[config.mk]
export PLATFORM = ihp-sg13g2
export DESIGN_NAME = bcd_decoder_serial
export DESIGN_NICKNAME = d
export VERILOG_FILES = /design/src/rtl/bcd_decoder_serial.sv
export SDC_FILE = /design/constraint.sdc
export NUM_CORES = 1
export LEC_CHECK = 0
export ABC_AREA = 1
export BUFFER_PORTS_ARGS = -buffer_cell sg13g2_buf_2
export CAP_MARGIN = 20
export CELL_PAD_IN_SITES_DETAIL_PLACEMENT = 1
export CELL_PAD_IN_SITES_GLOBAL_PLACEMENT = 2
export CORE_MARGIN = 20
export CORE_UTILIZATION = 32
export CTS_CLUSTER_SIZE = 4
export DETAILED_ROUTE_END_ITERATION = 8
export PLACE_DENSITY_LB_ADDON = 0.3
export SLEW_MARGIN = 25
export SYNTH_ARGS = -nofsm -noshare
export SYNTH_HDL_FRONTEND = slang
export SYNTH_SLANG_ARGS = --single-unit
[constraint.sdc]
create_clock -name clk -period 1.3 [get_ports clk]
set_input_delay 0.195 -clock clk [delete_from_list [all_inputs] [get_ports clk]]
set_output_delay 0.195 -clock clk [all_outputs]
set_load 0.02 [all_outputs]
[src/rtl/bcd_decoder_serial.sv]
// Serial BCD-to-binary converter: one digit per cycle, most significant first,
// with a valid/ready operand port and a valid/ready result port.
module bcd_decoder_serial #(
    parameter int N = 3,
    localparam int W = 3 * N + (N + 2) / 3
) (
    input  logic           clk,
    input  logic           rst,
    input  logic           i_valid,
    output logic           o_ready,
    input  logic [4*N-1:0] i_bcd,
    output logic           o_valid,
    input  logic           i_ready,
    output logic [W-1:0]   o_bin,
    output logic           o_err,
    output logic           o_busy,
    output logic [1:0]     o_dbg_state
);

    // Handshake: a transfer happens on a rising edge where valid and ready are
    // both high; o_ready is high only in IDLE, o_valid only in DONE, and both
    // are pure state decodes so neither depends combinationally on any input.

    localparam int CW = (N > 1) ? $clog2(N) : 1;
    localparam int WX = W + 4;
    localparam logic [CW-1:0] LAST = CW'(N - 1);

    typedef enum logic [1:0] {
        IDLE    = 2'd0,
        CONVERT = 2'd1,
        DONE    = 2'd2
    } state_t;

    state_t          r_state;
    logic [4*N-1:0]  r_digits;
    logic [W-1:0]    r_acc;
    logic            r_err;
    logic [CW-1:0]   r_cnt;
    logic            r_ready;
    logic            r_valid;
    logic            r_busy;

    logic [3:0]      w_msd;
    logic [WX-1:0]   w_acc_ext;
    logic [WX-1:0]   w_mac;

    assign w_msd     = r_digits[4*N-1 -: 4];
    assign w_acc_ext = {4'b0000, r_acc};
    // acc*10 + msd with headroom so invalid digits wrap only on the store
    assign w_mac     = (w_acc_ext << 3) + (w_acc_ext << 1) + {{(WX-4){1'b0}}, w_msd};

    always_ff @(posedge clk) begin
        if (rst) begin
            r_state  <= IDLE;
            r_digits <= '0;
            r_acc    <= '0;
            r_err    <= 1'b0;
            r_cnt    <= '0;
            r_ready  <= 1'b1;
            r_valid  <= 1'b0;
            r_busy   <= 1'b0;
        end else begin
            case (r_state)
                IDLE: begin
                    if (i_valid) begin
                        r_digits <= i_bcd;
                        r_acc    <= '0;
                        r_err    <= 1'b0;
                        r_cnt    <= '0;
                        r_state  <= CONVERT;
                        r_ready  <= 1'b0;
                        r_busy   <= 1'b1;
                    end
                end
                CONVERT: begin
                    r_acc    <= w_mac[W-1:0];
                    r_err    <= r_err | (w_msd > 4'd9);
                    r_digits <= r_digits << 4;
                    r_cnt    <= r_cnt + CW'(1);
                    if (r_cnt == LAST) begin
                        r_state <= DONE;
                        r_busy  <= 1'b0;
                        r_valid <= 1'b1;
                    end
                end
                DONE: begin
                    if (i_ready) begin
                        r_state <= IDLE;
                        r_valid <= 1'b0;
                        r_ready <= 1'b1;
                    end
                end
                default: begin
                    r_state <= IDLE;
                    r_ready <= 1'b1;
                    r_valid <= 1'b0;
                    r_busy  <= 1'b0;
                end
            endcase
        end
    end

    assign o_ready     = r_ready;
    assign o_valid     = r_valid;
    assign o_busy      = r_busy;
    assign o_bin       = r_acc;
    assign o_err       = r_err;
    assign o_dbg_state = r_state;

endmodule

==> results by group, run 1 <==
Worst hold path
  – Hold path depth: 2
  – Min-delay worst type: in2reg
  – HP Start: i_valid
  – Hold Path Sink: o_err

Critical path
  – Crit Reg-Reg Startpoint: o_bin[0]
  – Reg2reg path depth: 16
  – R2R Setup Slk: -20 ps
  – Req. time, crit path: 1400 ps
  – Setup CP Type: reg2reg
  – Crit path capture type: flip-flop
  – Crit path from: o_bin[0]
  – Startpoint types: flip-flop
  – Critical Path Fanout Max: 5
  – Critical Path AT: 1420 ps
  – Reg-to-Reg End: o_bin[8]

Timing
  – Max-fanout violation count: 0
  – Relative slew slack: 91.1%
  – Period minus WS final: 1320 ps
  – Fmax: 0.756 GHz
  – Hold Fails Final Rpt: 0
  – Slew Viols, Final: 0
  – Final setup violation count: 2
  – RSZ-0062 raised after global routing: yes
  – Fin worst setup slack: -23.5 ps
  – Slew @ Worst Pin: 223 ps
  – Tcrit/Tclk final: 102%
  – Clock skew: 3.04 ps

Run status
  – Failing checks: setup timing
  – Status: complete, but fails checks

Synthesis
  – Top FF cell, synth: dfrbpq_1
  – Most frequent cell after synthesis: nand2_1
  – Synthesized area: 3060 µm²
  – List of most frequent post-synthesis cells: nand2_1, dfrbpq_1, a21oi_1
  – Syn Area/Cell: 14.3 µm²
  – YS warnings: 1
  – Yosys cell types: 21
  – Gate count of the mapped netlist: 213
  – Area leader, netlist: dfrbpq_1
  – Register area share after synthesis: 48.1%
  – Post-synthesis sequential element count: 30
  – Yosys top cell area share: 48.1%
  – Area contributors post-synth: dfrbpq_1, nand2_1, a21oi_1, nor2_1, o21ai_1

Routing
  – Vias: 1526
  – Via density: 4.86
  – Metal3 routed WL: 2730 µm
  – Final WL: 6490 µm
  – Final ANT Viol Nets: 0
  – Number of DRC violations after detailed-routing iteration 0: 74
  – DRT Pass-1 Iters: 4
  – Metal4 routed WL: 65 µm
  – Routed len/inst: 20.7 µm
  – DR top layer: Metal4
  – DRC errors left: 0
  – Total routed wire length on the Metal2 layer: 3690 µm

Placement
  – Port Buf Inserts: 31
  – Post-DP HPWL: 5010 µm
  – DP Cell Count: 291
  – RePlAce Congestion: 0.493
  – Post-place setup slack: -71.5 ps
  – DP Area: 3710 µm²

Cells and area
  – Non-filler instance count after layout: 314
  – Final Cell Area: 3950 µm²
  – Share of cells above drive strength 1: 20.7%
  – Ant. Diodes: 0
  – Nets: 326
  – Util after Layout: 42.9%
  – Area grow syn2layout: 29.3%

Pwr
  – P_sw: 0.000437 W
  – Sw Share: 20.3%
  – Int Pwr: 0.00172 W
  – Leakage: 312 nW
  – VDD IR max: 0.00460 V
  – Gate power share: 12.2%
  – Power share of the clock group: 25.2%
  – Sequential share of power: 62.6%
  – Final Total Pwr: 0.00215 W
  – Pwr dens: 545 nW/µm²

Global routing
  – Antenna violations before repair: 0
  – Tot GR Track Use: 4.86%
  – Vias in the first global route: 1628
  – First-pass GRT wire length: 10200 µm
  – Largest net degree at the start of global routing: 9
  – Total gr overflow: 0

Clock network
  – Num Clock Sinks: 30
  – Clock latency on the worst-skew pair: 220 ps
  – CTS Buf Count: 9
  – CTS Buffer Depth: 2
  – Worst-path clk slew: 40 ps
  – Clk root buf: buf_4
  – CTS tree: done
  – H-tree depth: 3

Floorplan
  – Core box area: 9210 µm²
  – Die area: 19000 µm²
  – Initial Util: 33.2%
  – Die width: 138 µm
  – Die Ht: 138 µm
  – Top Ports: 32
  – Std cell rows: 25
  – N_taps: 0

Run
  – Max-cap violations: 0
## worst max-delay path by stage
stage                           to  slack [ps]  cells past startpoint
after global routing      o_bin[9]        -150                     14
after floorplan           o_bin[8]          20                     15
after detailed placement  o_bin[9]         -70                     13
final                     o_bin[8]         -20                     16
after CTS                 o_bin[9]         -20                     14
after global placement    o_bin[9]         -30                     13
## sequential cells by signal (all words and copies together) (netlist names)
| signal | flops |
|---|---|
| o_bin | 10 |
| o_busy | 1 |
| o_dbg_state | 2 |
| o_err | 1 |
| o_ready | 1 |
| o_valid | 1 |
| r_cnt | 2 |
| r_digits | 12 |
## per-stage QoR
stage                     hold WS (ps)  TNS (ps)
after floorplan                    266         0
after global placement             281     -41.7
after detailed placement           294      -137
after CTS                          117     -38.0
after global routing               110      -364
final                              127     -45.7
## worst max-delay path: stages (launching register included)
cell,delay (ps)
dfrbpq_2,220
buf_1,80
nor2_1,30
o21ai_1,120
nand2_1,80
nand2_1,70
nand2_2,60
nand2_2,40
nand2_2,40
nand2_2,40
nand2_2,50
nand2_2,40
nand2_1,60
xor2_1,110
nand2_1,50
nand2_2,50
a21oi_2,50
## cells in the final DEF (no fill, tap or decap), types with 10 or more instances in the layout
cell type,synthesis,routed
nand2_2,10,10
dfrbpq_1,30,27
buf_1,6,29
a21oi_1,25,24
buf_2,1,37
nand2_1,36,36
inv_1,21,23
buf_4,0,10
tiehi,1,30
nor2_1,23,23
o21ai_1,17,17
## repair_timing
action                                  4_1_cts  5_1_grt
gates resized for setup                       1        2
pin swaps                                     4        3
cloned                                        0        0
setup buffers                                 5        4
endpoints found under the setup margin        3        4
hold buffers                                  0        0
## cells by family (layout without fill, tap and decap cells)
family	count (synthesis)	after routing	synth area share [%]
other cells	1	30	0.238
xor+xnor	12	12	5.70
buf+inv	28	100	5.46
flops	30	30	48.1
simple gates	88	88	23.4
compound gates	54	54	17.1
## final cells by class
type / instances / area [µm²]
fill: 712 / 5260
sequential: 30 / 1480
multi-input combinational: 154 / 1420
timing repair buffer: 64 / 555
tie: 30 / 218
clock buffer: 13 / 160
inverter: 21 / 114
clock inverter: 2 / 10.9
## metal layers
metal	track usage, %	up-vias
Metal1	-	891
Metal2	12.9	629
Metal3	7.21	6
Metal4	0	0
Metal5	0	-
## power groups by stage
stage | Combinational [W] | Sequential [W] | Clock, W
floorplan | 0.000143 | 0.00137 | 0
global placement | 0.000257 | 0.00136 | 0
detailed placement | 0.000260 | 0.00136 | 0
CTS | 0.000264 | 0.00135 | 0.000559
global route | 0.000300 | 0.00135 | 0.000610
finish | 0.000263 | 0.00135 | 0.000542
(Power assumes the default switching activity.)
==> run 2: changes to the inputs <==
Settings changed: CTS_CLUSTER_SIZE 4 to 7, PLACE_DENSITY set to 0.76, PLACE_DENSITY_LB_ADDON 0.3 to not set.
==> run 2 against run 1 <==
Effect of this change:
- the flow now finishes without violations
- clock power fell by 3%
- power decreased by 0.85%
- setup slack better by 41 ps
- combinational power is 2% lower
- sequential cell count unchanged
- register-to-register slack improved by 40 ps
- clock skew is 4.2 ps higher
- maximum frequency up 3.2%
- cell count stayed put
- hold slack barely moved
- critical path type unchanged
- largest power group unchanged
==> results by group, run 2 (synthesis results as in run 1) <==
Run status
  – Status: finished, final reports clean (was complete, but fails checks)

Critical path
  – Crit path capture type: flip-flop (unchanged)
  – Setup CP Type: reg2reg (unchanged)
  – Critical Path AT: 1370 ps (was 1420 ps)
  – Critical Path Fanout Max: 6 (was 5)
  – Critical path, cell by cell: nand2_2 > o21ai_1 > nor2b_2 > nand2_2 > nand2_2 > nand2_2 > nand2_2 > nand2_2 > nand2_2 > nand2_1 > xor2_1 > nand2_1 > nand2_2 > a21oi_2 (was buf_1 > nor2_1 > o21ai_1 > nand2_1 > nand2_1 > nand2_2 > nand2_2 > nand2_2 > nand2_2 > nand2_2 > nand2_2 > nand2_1 > xor2_1 > nand2_1 > nand2_2 > a21oi_2)
  – Crit-path most repeated cell: nand2_2 (unchanged)
  – Crit-path max cell delay: 220 ps (about the same)
  – Req. time, crit path: 1390 ps (was 1400 ps)
  – Startpoint types: flip-flop (unchanged)
  – CP max stage cell: dfrbpq_2 (unchanged)

Floorplan
  – Initial Util: 33.2% (unchanged)
  – Die Ht: 138 µm (unchanged)
  – Top Ports: 32 (unchanged)
  – Die width: 138 µm (unchanged)
  – Die area: 19000 µm² (unchanged)
  – Std cell rows: 25 (unchanged)
  – Core box area: 9210 µm² (unchanged)
  – N_taps: 0 (unchanged)

Routing
  – Vias: 1570 (was 1526)
  – Routed len/inst: 20.7 µm (about the same)
  – DRC errors left: 0 (unchanged)
  – DRT Pass-1 Iters: 4 (unchanged)
  – Number of DRC violations after detailed-routing iteration 0: 44 (was 74)
  – Final WL: 6510 µm (was 6490 µm)
  – Final ANT Viol Nets: 0 (unchanged)
  – Via density: 5.00 (was 4.86)

Timing
  – Relative slew slack: 92.5% (was 91.1%)
  – Fmax: 0.780 GHz (was 0.756 GHz)
  – Final setup violation count: 0 (was 2)
  – Max-fanout violation count: 0 (unchanged)
  – Tcrit/Tclk final: 98.7% (was 102%)
  – Slew Viols, Final: 0 (unchanged)
  – Clock skew: 7.24 ps (was 3.04 ps)
  – RSZ-0062 raised after global routing: yes (unchanged)
  – Hold Fails Final Rpt: 0 (unchanged)
  – Period minus WS final: 1280 ps (was 1320 ps)
  – Slew @ Worst Pin: 189 ps (was 223 ps)

Cells and area
  – Area grow syn2layout: 28.7% (was 29.3%)
  – Non-filler instance count after layout: 314 (unchanged)
  – Most common cell after layout, fill and taps aside: buf_2 (unchanged)
  – Largest register FFs: 12 (unchanged)
  – Util after Layout: 42.7% (was 42.9%)
  – Commonest cells after routing, fill and taps aside: buf_2, nand2_1, buf_1, tiehi, dfrbpq_1 (was buf_2, nand2_1, tiehi, buf_1, dfrbpq_1)
  – Nets: 326 (unchanged)
  – Largest reg by FF count: r_digits (unchanged)
  – Ant. Diodes: 0 (unchanged)
  – Final Cell Area: 3930 µm² (was 3950 µm²)
  – Share of cells above drive strength 1: 20.1% (was 20.7%)

Worst hold path
  – Min-delay worst type: in2reg (unchanged)

Pwr
  – Leakage: 315 nW (was 312 nW)
  – Pwr dens: 543 nW/µm² (was 545 nW/µm²)
  – VDD IR max: 0.00646 V (was 0.00460 V)
  – Final Total Pwr: 0.00213 W (was 0.00215 W)

Clock network
  – Num Clock Sinks: 30 (unchanged)
  – Worst-path clk slew: 40 ps (about the same)
  – H-tree depth: 3 (unchanged)
  – Hold_buf cts: 0 (unchanged)
  – Clock latency on the worst-skew pair: 220 ps (about the same)
  – CTS Buf Count: 9 (unchanged)
  – Clk root buf: buf_4 (unchanged)
  – CTS Buffer Depth: 2 (unchanged)
  – CTS tree: done (unchanged)

Placement
  – Port Buf Inserts: 31 (unchanged)
  – RePlAce Congestion: 0.500 (was 0.493)
  – DP Cell Count: 290 (was 291)
  – Post-DP HPWL: 5110 µm (was 5010 µm)
  – DP Area: 3690 µm² (was 3710 µm²)

Global routing
  – Total gr overflow: 0 (unchanged)
  – First-pass GRT wire length: 10500 µm (was 10200 µm)
  – Tot GR Track Use: 4.98% (was 4.86%)
  – Antenna violations before repair: 0 (unchanged)
  – Vias in the first global route: 1721 (was 1628)
  – Largest net degree at the start of global routing: 9 (unchanged)

Run
  – Max-cap violations: 0 (unchanged)
-- run 2: changes by cell type in the layout (fill, tap and decap cells not counted) --
cell     previous run  this run
buf_1              29        32
a21oi_2             2         1
buf_2              37        35
buf_8               1         0
nand2_2            10        12
nand2_1            36        34
a21oi_1            24        25
-- run 2: worst paths after layout --
check,from,endpoint,slack [ps],depth (start not counted)
setup reg to reg,o_bin[0],o_bin[8],20,14
hold / removal,i_valid,o_err,130,2
setup / recovery,o_bin[0],o_bin[8],20,14
hold reg to reg,r_cnt[0],r_cnt[0],300,1
-- run 2: final cells by class --
type / instances / area [µm²]
Inverter: 21 / 114
Sequential cell: 30 / 1480
Multi-Input combinational cell: 154 / 1420
Tie cell: 30 / 218
Clock buffer: 13 / 160
Clock inverter: 2 / 10.9
Timing Repair Buffer: 64 / 535
Fill cell: 691 / 5280
-- run 2: metrics by stage --
stage,setup slack (ps),TNS [ps],hold WS [ps]
floorplan,15.2,0,266
global placement,-14.2,-15.0,286
detailed placement,-36.4,-62.9,284
CTS,4.36,0,113
global route,-134,-324,104
finish,17.4,0,127
-- run 2: worst max-delay path: cells and delay by family (launching register included) --
family,cells,cell delay [ps]
AOI/OAI and AO/OA,2,180
xor gates and xnor gates,1,110
and+or+nand+nor,11,650
DFF,1,220
-- run 2: metal layers --
metal | GRT usage [%] | vias to the layer above | wire length (µm)
Metal5 | 0 | - | 0
Metal4 | 0 | 0 | 64
Metal3 | 7.43 | 9 | 2670
Metal2 | 13.2 | 668 | 3770
Metal1 | - | 893 | -
-- run 2: where the power goes --
part           internal (W)  switching, W
Combinational     0.0000954      0.000163
Sequential          0.00132     0.0000261
Clock              0.000292      0.000234
Total               0.00171      0.000423
-- run 2: repair_timing --
item	4_1_cts	5_1_grt
pin swaps	4	3
gates resized for setup	1	2
setup buffers	6	3
endpoints found under the setup margin	3	4
